[src/rtl/vga_timing_mmio.sv]
// VGA timing generator (640x480@60 by default) with a frame-shadowed MMIO result register.
// The result register only updates when the counters wrap to (0,0), so the displayed word never tears.
module vga_timing_mmio #(
    parameter int          H_VISIBLE   = 640,
    parameter int          H_FP        = 16,
    parameter int          H_SYNC      = 96,
    parameter int          H_BP        = 48,
    parameter int          V_VISIBLE   = 480,
    parameter int          V_FP        = 10,
    parameter int          V_SYNC      = 2,
    parameter int          V_BP        = 33,
    parameter logic        SYNC_ACTIVE = 1'b0,
    parameter logic [31:0] RESULT_ADDR = 32'h4000_0000
) (
    input  logic        clk,
    input  logic        rst,
    input  logic        cpu_we,
    input  logic [31:0] cpu_addr,
    input  logic [31:0] cpu_wdata,
    output logic [31:0] cpu_rdata,
    output logic [9:0]  pixel_x,
    output logic [9:0]  pixel_y,
    output logic        video_on,
    output logic        hsync,
    output logic        vsync,
    output logic        frame_start,
    output logic [1:0]  result
);

    localparam int H_TOTAL = H_VISIBLE + H_FP + H_SYNC + H_BP;
    localparam int V_TOTAL = V_VISIBLE + V_FP + V_SYNC + V_BP;

    localparam logic [9:0] H_LAST   = 10'(H_TOTAL - 1);
    localparam logic [9:0] V_LAST   = 10'(V_TOTAL - 1);
    localparam logic [9:0] H_VIS    = 10'(H_VISIBLE);
    localparam logic [9:0] V_VIS    = 10'(V_VISIBLE);
    localparam logic [9:0] HS_FIRST = 10'(H_VISIBLE + H_FP);
    localparam logic [9:0] HS_LAST  = 10'(H_VISIBLE + H_FP + H_SYNC - 1);
    localparam logic [9:0] VS_FIRST = 10'(V_VISIBLE + V_FP);
    localparam logic [9:0] VS_LAST  = 10'(V_VISIBLE + V_FP + V_SYNC - 1);

    logic [9:0] h_cnt;
    logic [9:0] v_cnt;
    logic       h_wrap;
    logic       v_wrap;
    logic       frame_wrap;
    logic       hs_raw;
    logic       vs_raw;

    logic [1:0] pending;
    logic       upd_pending;
    logic       wr_hit;
    logic [1:0] wr_val;

    always_comb begin
        h_wrap     = (h_cnt == H_LAST);
        v_wrap     = (v_cnt == V_LAST);
        frame_wrap = h_wrap && v_wrap;
        hs_raw     = (h_cnt >= HS_FIRST) && (h_cnt <= HS_LAST);
        vs_raw     = (v_cnt >= VS_FIRST) && (v_cnt <= VS_LAST);
    end

    always_ff @(posedge clk) begin
        if (rst) begin
            h_cnt <= '0;
            v_cnt <= '0;
            hsync <= ~SYNC_ACTIVE;
            vsync <= ~SYNC_ACTIVE;
        end else begin
            h_cnt <= h_wrap ? 10'd0 : h_cnt + 10'd1;
            if (h_wrap) begin
                v_cnt <= v_wrap ? 10'd0 : v_cnt + 10'd1;
            end
            // One cycle of delay keeps sync aligned with the downstream registered RGB.
            hsync <= hs_raw ? SYNC_ACTIVE : ~SYNC_ACTIVE;
            vsync <= vs_raw ? SYNC_ACTIVE : ~SYNC_ACTIVE;
        end
    end

    // CPU port has no handshake: a store is accepted on the edge where cpu_we is high,
    // and cpu_rdata reflects the register state combinationally from cpu_addr.
    always_comb begin
        wr_hit = cpu_we && (cpu_addr == RESULT_ADDR);
        wr_val = (cpu_wdata[1:0] == 2'b11) ? 2'b00 : cpu_wdata[1:0];
    end

    always_ff @(posedge clk) begin
        if (rst) begin
            pending     <= 2'b00;
            upd_pending <= 1'b0;
            result      <= 2'b00;
        end else begin
            if (frame_wrap) begin
                result <= pending;
            end
            // A store on the commit edge wins over the clear so it lands next frame.
            if (wr_hit) begin
                pending     <= wr_val;
                upd_pending <= 1'b1;
            end else if (frame_wrap) begin
                upd_pending <= 1'b0;
            end
        end
    end

    always_comb begin
        pixel_x     = h_cnt;
        pixel_y     = v_cnt;
        video_on    = (h_cnt < H_VIS) && (v_cnt < V_VIS);
        frame_start = (h_cnt == 10'd0) && (v_cnt == 10'd0);
        cpu_rdata   = (cpu_addr == RESULT_ADDR) ? {29'b0, upd_pending, pending} : 32'h0;
    end

endmodule

[config.mk]
export PLATFORM = ihp-sg13g2
export DESIGN_NAME = vga_timing_mmio
export DESIGN_NICKNAME = d
export VERILOG_FILES = /design/src/rtl/vga_timing_mmio.sv
export SDC_FILE = /design/constraint.sdc
export NUM_CORES = 1
export LEC_CHECK = 0
export BUFFER_PORTS_ARGS = -buffer_cell sg13g2_buf_2
export CORE_ASPECT_RATIO = 0.6
export CORE_UTILIZATION = 44
export CTS_CLUSTER_DIAMETER = 40
export DETAILED_ROUTE_END_ITERATION = 7
export PLACE_DENSITY = 0.78
export RECOVER_POWER = 50
export SLEW_MARGIN = 20
export SYNTH_ARGS = -nofsm -noshare
export SYNTH_HDL_FRONTEND = slang
export SYNTH_SLANG_ARGS = --single-unit
export TNS_END_PERCENT = 10
[constraint.sdc]
create_clock -name clk -period 1.3 [get_ports clk]
set_input_delay 0.26 -clock clk [delete_from_list [all_inputs] [get_ports clk]]
set_output_delay 0.26 -clock clk [all_outputs]
set_load 0.02 [all_outputs]
==> results of run 1 <==
-- power groups by stage --
stage | logic [mW] | clock network, mW | registers (mW)
after floorplan | 0.0825 | 0 | 1.14
after global placement | 0.126 | 0 | 1.14
after detailed placement | 0.128 | 0 | 1.14
after CTS | 0.128 | 0.318 | 1.12
after global routing | 0.165 | 0.353 | 1.12
final | 0.150 | 0.309 | 1.12
-- worst max-delay path: stages --
cell and delay (ns):
buf_2 0.06, nor4_2 0.13, and4_1 0.19, and3_1 0.16, and2_1 0.12, buf_8 0.08
-- through the flow --
step	TNS, ns	instances	area (um^2)	setup slack [ns]	util [%]
6_report	0	306	4100	0.0335	64.2
3_5_place_dp	-0.0417	301	3860	-0.0187	60.4
5_1_grt	-0.0862	306	4100	-0.0202	64.2
2_1_floorplan	0	246	3350	0.0692	-
3_3_place_gp	0	301	3860	0.00312	60.4
4_1_cts	0	307	3930	0.00331	61.6
-- cell usage after synthesis (3+ instances only) --
cell type and count:
nor2_1 19, nand2_1 8, xnor2_1 3, dfrbpq_1 27
or3_1 5, o21ai_1 10, nor3_1 4, nor4_1 11
nand3_1 6, buf_1 32, a21oi_1 6, nand4_1 7
xor2_1 7, nor3_2 3, and2_1 5, mux2_1 7
and3_1 4, nor2b_1 8, and4_1 5, inv_1 6
-- state kept, by name (all words and copies together) (netlist names) --
name	cells
pixel_y	10
result	2
upd_pending	1
pending	2
vsync	1
hsync	1
pixel_x	10
-- kinds of logic after synthesis --
group / count (synthesis) / synth area share (%)
and+or+nand+nor: 89 / 30.2
buffers and inverters: 40 / 10.2
DFF: 27 / 44.6
AOI/OAI and AO/OA: 17 / 5.27
xor gates and xnor gates: 10 / 4.90
muxes: 7 / 4.29
other: 2 / 0.490
-- layer usage --
layer | global-route usage [%] | up-vias | part of all wire [%]
Metal1 | - | 839 | -
Metal2 | 16.1 | 617 | 53
Metal3 | 11.7 | 20 | 46
Metal4 | 0 | 0 | 0.72
Metal5 | 0 | - | 0
-- area by class of cell --
| class | count | area, um^2 |
|---|---|---|
| fill | 351 | 2290 |
| multi-input combinational | 123 | 1400 |
| sequential | 27 | 1330 |
| timing repair buffer | 88 | 856 |
| tie | 56 | 406 |
| clock buffer | 5 | 72.6 |
| inverter | 6 | 32.7 |
| clock inverter | 1 | 5.44 |
-- worst max path at each step --
stage | to | slack [ns] | cells past startpoint
after floorplan | pixel_y[6]$_SDFFE_PP0P_ | 0.07 | 6
after global placement | cpu_rdata[1] | 0.003 | 6
after detailed placement | cpu_rdata[0] | -0.02 | 6
after CTS | frame_start | 0.003 | 5
after global routing | frame_start | -0.02 | 5
final | cpu_rdata[0] | 0.03 | 6
-- repair_timing --
item,CTS,global route
pin swaps,3,9
resized for setup,0,22
hold buffers,0,0
setup endpoints to repair,3,5
==> results.cfg, run 1 <==
[setup_path]
startpoint = cpu_addr[20]
rr_worst_depth = 6
regToRegEndpoint = pixel_y[6]$_SDFFE_PP0P_
required_ns = 1.04
regToRegStartpoint = pixel_x[2]$_SDFF_PP0_
cp_max_fo = 3
end_kind = primary output
critPathLaunchType = primary input
worstSetupPathType = primary input to primary output
r2r_slack_ns = 0.08
arrival_ns = 1.01

[yosys]
ys_types = 29
synth_area_leaders = dfrbpq_1 (45%), buf_1 (7.8%), nor2_1 (4.7%)
netlist.area_leader.share_pct = 44.6
yosysWarnings = 1
synth_top_cell_by_area = dfrbpq_1
syn-instance-count = 192
synthFlopType = dfrbpq_1
mappedNetlistArea_um2 = 2960
syn_area_per_cell_um2 = 15.4
yosysSeqAreaShare_pct = 44.6
synth-seq-cells = 27

[min_path]
holdPathStages = 3
hold_end = upd_pending$_SDFFE_PP0P_
min-delay-start = cpu_we
hold_class = primary input to register

[floorplan]
core-area_um2 = 6390
pin_count = 125
start_util_pct = 46.4
taps = 0
die_area_um2 = 13900
fp-row-count = 16
die_w_um = 141
die_h_um = 98.6

[layout]
layout_commonest_cell = buf_2
drive_above_1_share_pct = 23.2
diodes = 0
area_growth_pct = 38.3
layout.nets = 374
final_cell_mix = buf_2 (47), buf_1 (35), tielo (29), tiehi (27), dfrbpq_1 (25)

[clocking]
clk_pin_slew_ns = 0.05
clockBufferDepth = 2
cts_setup_buffers = 0
cts_buffers = 5
clock_latency_ns = 0.20
cts-htree-levels = 2
cts_root_buf = buf_4
tritoncts = done
cts_num_sinks = 27

[pwr]
p_total_mw = 1.58
p_switching_mw = 0.258
p_seq_share_pct = 71.0
leakage_nw = 161
swShare_pct = 16.3
power.density_nw_per_um2 = 386
pwr-share-comb_pct = 9.5
clock_power_share_pct = 19.5
ir_drop_v = 0.00431
p_int_mw = 1.32

[routing]
post-route-drc-count = 0
num_vias = 1476
ant_nets = 0
drtIter0Drc = 98
vias_per_cell = 4.82
wl_metal4_um = 50
wl_per_cell_um = 22.7
routed_wl_um = 6940
wl_metal3_um = 3180
dr.pass1.iters = 4
metal2_length_um = 3700

[timing]
period_needed_ns = 1.27
maxSlewHeadroom_pct = 91.4
clock_skew_ns = 0.00597
rsz0062_at_grt = yes
whs_ns = 0.245
setup_viol = 0
drv_fanout = 0
max_slew.worst_pin.slew_ns = 0.214
report.final.slew_viol_count = 0
max_freq_mhz = 790
hold_violations = 0
final.period_utilization_pct = 97.4

[placed_design]
dp_hpwl_um = 5820
portBuffers = 65
gp_congestion = 0.630

[global_route]
grtUsageTotal_pct = 6.80
antenna_found_initial = 0
first_global_vias = 1559
gr-total-overflow = 0
grt_first_pass_wirelength_um = 10400
grt_max_degree = 9

[run]
cap_violations = 0

[status]
status = completed
Power figures use the tool's default switching activity.
==> run 2, diff against run 1 <==
PLACE_DENSITY = 0.79   (was 0.78)
SETUP_SLACK_MARGIN = 0.5   (was unset)
==> run 2 against run 1 <==
Against the previous run: the run now ends with setup timing unresolved; clock-buffer cell count grew 2; clock skew grew 0.0020 ns; first-iteration DRC count grew 36%; sequential share of layout area shrank 6.7 points; setup slack lost 0.067 ns; die area is the same; global-route usage grew 0.70 points; critical endpoint is now cpu_rdata[2].
==> results.cfg, run 2 (synthesis results as in run 1) <==
[setup_path]
end_kind = primary output
cp_max_fo = 3
cpPeakStageDelay_ns = 0.21
worstSetupPathType = primary input to primary output
cp.buffers_inverters = 2
required_ns = 1.04
arrival_ns = 1.07
crit_family = simple AND/OR/NAND/NOR gates
crit_top_cell = buf_8
critPathSlowestCell = or4_1
critPathLaunchType = primary input
cp_cell_sequence = buf_8 > or4_1 > nor4_2 > and3_2 > and2_1 > buf_8

[layout]
diodes = 0
drive_above_1_share_pct = 35.8
final_cell_mix = buf_2 (40), tielo (29), tiehi (27), buf_8 (27), buf_1 (26)
layout_commonest_cell = buf_2
ff_latch_area_um2 = 1330
final_area_um2 = 5190
layout.nets = 393
area_growth_pct = 75.3
multiInputGateArea_um2 = 1460
final.fill_count = 221

[placed_design]
placed_cell_area_um2 = 3850
dp_hpwl_um = 5890
gp_congestion = 0.619
portBuffers = 65

[routing]
drtIter0Drc = 133
routed_wl_um = 9570
wl_per_cell_um = 29.3
vias_per_cell = 5.49
dr.pass1.iters = 6
post-route-drc-count = 0
num_vias = 1795
ant_nets = 0

[global_route]
grt_first_pass_wirelength_um = 11500
gr-total-overflow = 0
first_global_vias = 1717
antenna_found_initial = 0
grt_max_degree = 9
grtUsageTotal_pct = 7.50

[clocking]
cts_buffers = 5
tritoncts = done
cts_root_buf = buf_4
cts_num_sinks = 27
clk_pin_slew_ns = 0.05
cts-htree-levels = 2
clock_latency_ns = 0.20
clockBufferDepth = 2
ctsHoldBuffers = 0

[timing]
whs_ns = 0.251
max_slew.worst_pin.slew_ns = 0.241
maxSlewHeadroom_pct = 90.4
drv_fanout = 0
final.period_utilization_pct = 103
clock_skew_ns = 0.00797
max_freq_mhz = 750
report.final.slew_viol_count = 0
setup_viol = 3
setup_slack_ns = -0.0338
hold_violations = 0
period_needed_ns = 1.33
rsz0062_at_grt = yes

[floorplan]
start_util_pct = 46.4
core-area_um2 = 6390
taps = 0
pin_count = 125
die_w_um = 141
fp-row-count = 16
die_area_um2 = 13900
die_h_um = 98.6

[pwr]
power.density_nw_per_um2 = 318
ir_drop_v = 0.00371
leakage_nw = 139
p_total_mw = 1.65

[status]
violations = setup timing
status = complete, but fails checks

[run]
cap_violations = 0

[min_path]
hold_class = primary input to register
[run 2: timing repair]
| item | in CTS | in global routing |
|---|---|---|
| setup buffers | 6 | 14 |
| resized for setup | 21 | 107 |
| setup endpoints to repair | 47 | 49 |
| pin swaps | 13 | 30 |
[run 2: routing by layer]
metal | vias to the layer above | wire length (um) | track usage (%)
Metal3 | 79 | 3730 | 12.1
Metal5 | - | 0 | 0
Metal4 | 0 | 514 | 0.174
Metal1 | 875 | - | -
Metal2 | 841 | 5320 | 18.6
[run 2: cell type report]
type	count	area share [%]
multi-input cells	123	28.2
clock buffers	7	1.68
flip-flops and latches	27	25.6
inverters	6	0.629
clock inverters	1	0.105
repair buffers	107	36.0
tie cells	56	7.83
[run 2: report_power, final]
group / switching (mW) / total [mW] / internal (mW)
Sequential: 0.00586 / 1.12 / 1.12
Combinational: 0.102 / 0.181 / 0.0783
Clock: 0.186 / 0.348 / 0.162
Total: 0.295 / 1.65 / 1.36
[run 2: path summary, 6_finish.rpt]
| kind | slack, ns | endpoint | start | cells after the start |
|---|---|---|---|---|
| worst max-delay path | -0.03 | cpu_rdata[2] | cpu_addr[12] | 6 |
| worst max register to register | 0.04 | pixel_y[8]$_SDFFE_PP0P_ | pixel_x[3]$_SDFF_PP0_ | 5 |
| worst min-delay path | 0.25 | upd_pending$_SDFFE_PP0P_ | cpu_we | 3 |
| worst min register to register | 0.37 | vsync$_SDFF_PP1_ | pixel_y[1]$_SDFFE_PP0P_ | 1 |
[run 2: worst reg2reg max path: stages (launching register included)]
cell	delay [ns]
dfrbpq_1	0.24
and4_2	0.24
nand4_1	0.14
buf_4	0.13
nor4_2	0.18
mux2_1	0.20
[run 2: stage by stage]
stage / setup slack (ns) / instances / TNS (ns) / utilization [%]
2_1_floorplan: 0.125 / 246 / 0 / -
3_3_place_gp: 0.00719 / 299 / 0 / 60.3
3_5_place_dp: -0.0183 / 299 / -0.0497 / 60.3
4_1_cts: 0.0325 / 313 / 0 / 65.4
5_1_grt: -0.0987 / 327 / -0.296 / 81.3
6_report: -0.0338 / 327 / -0.0674 / 81.3
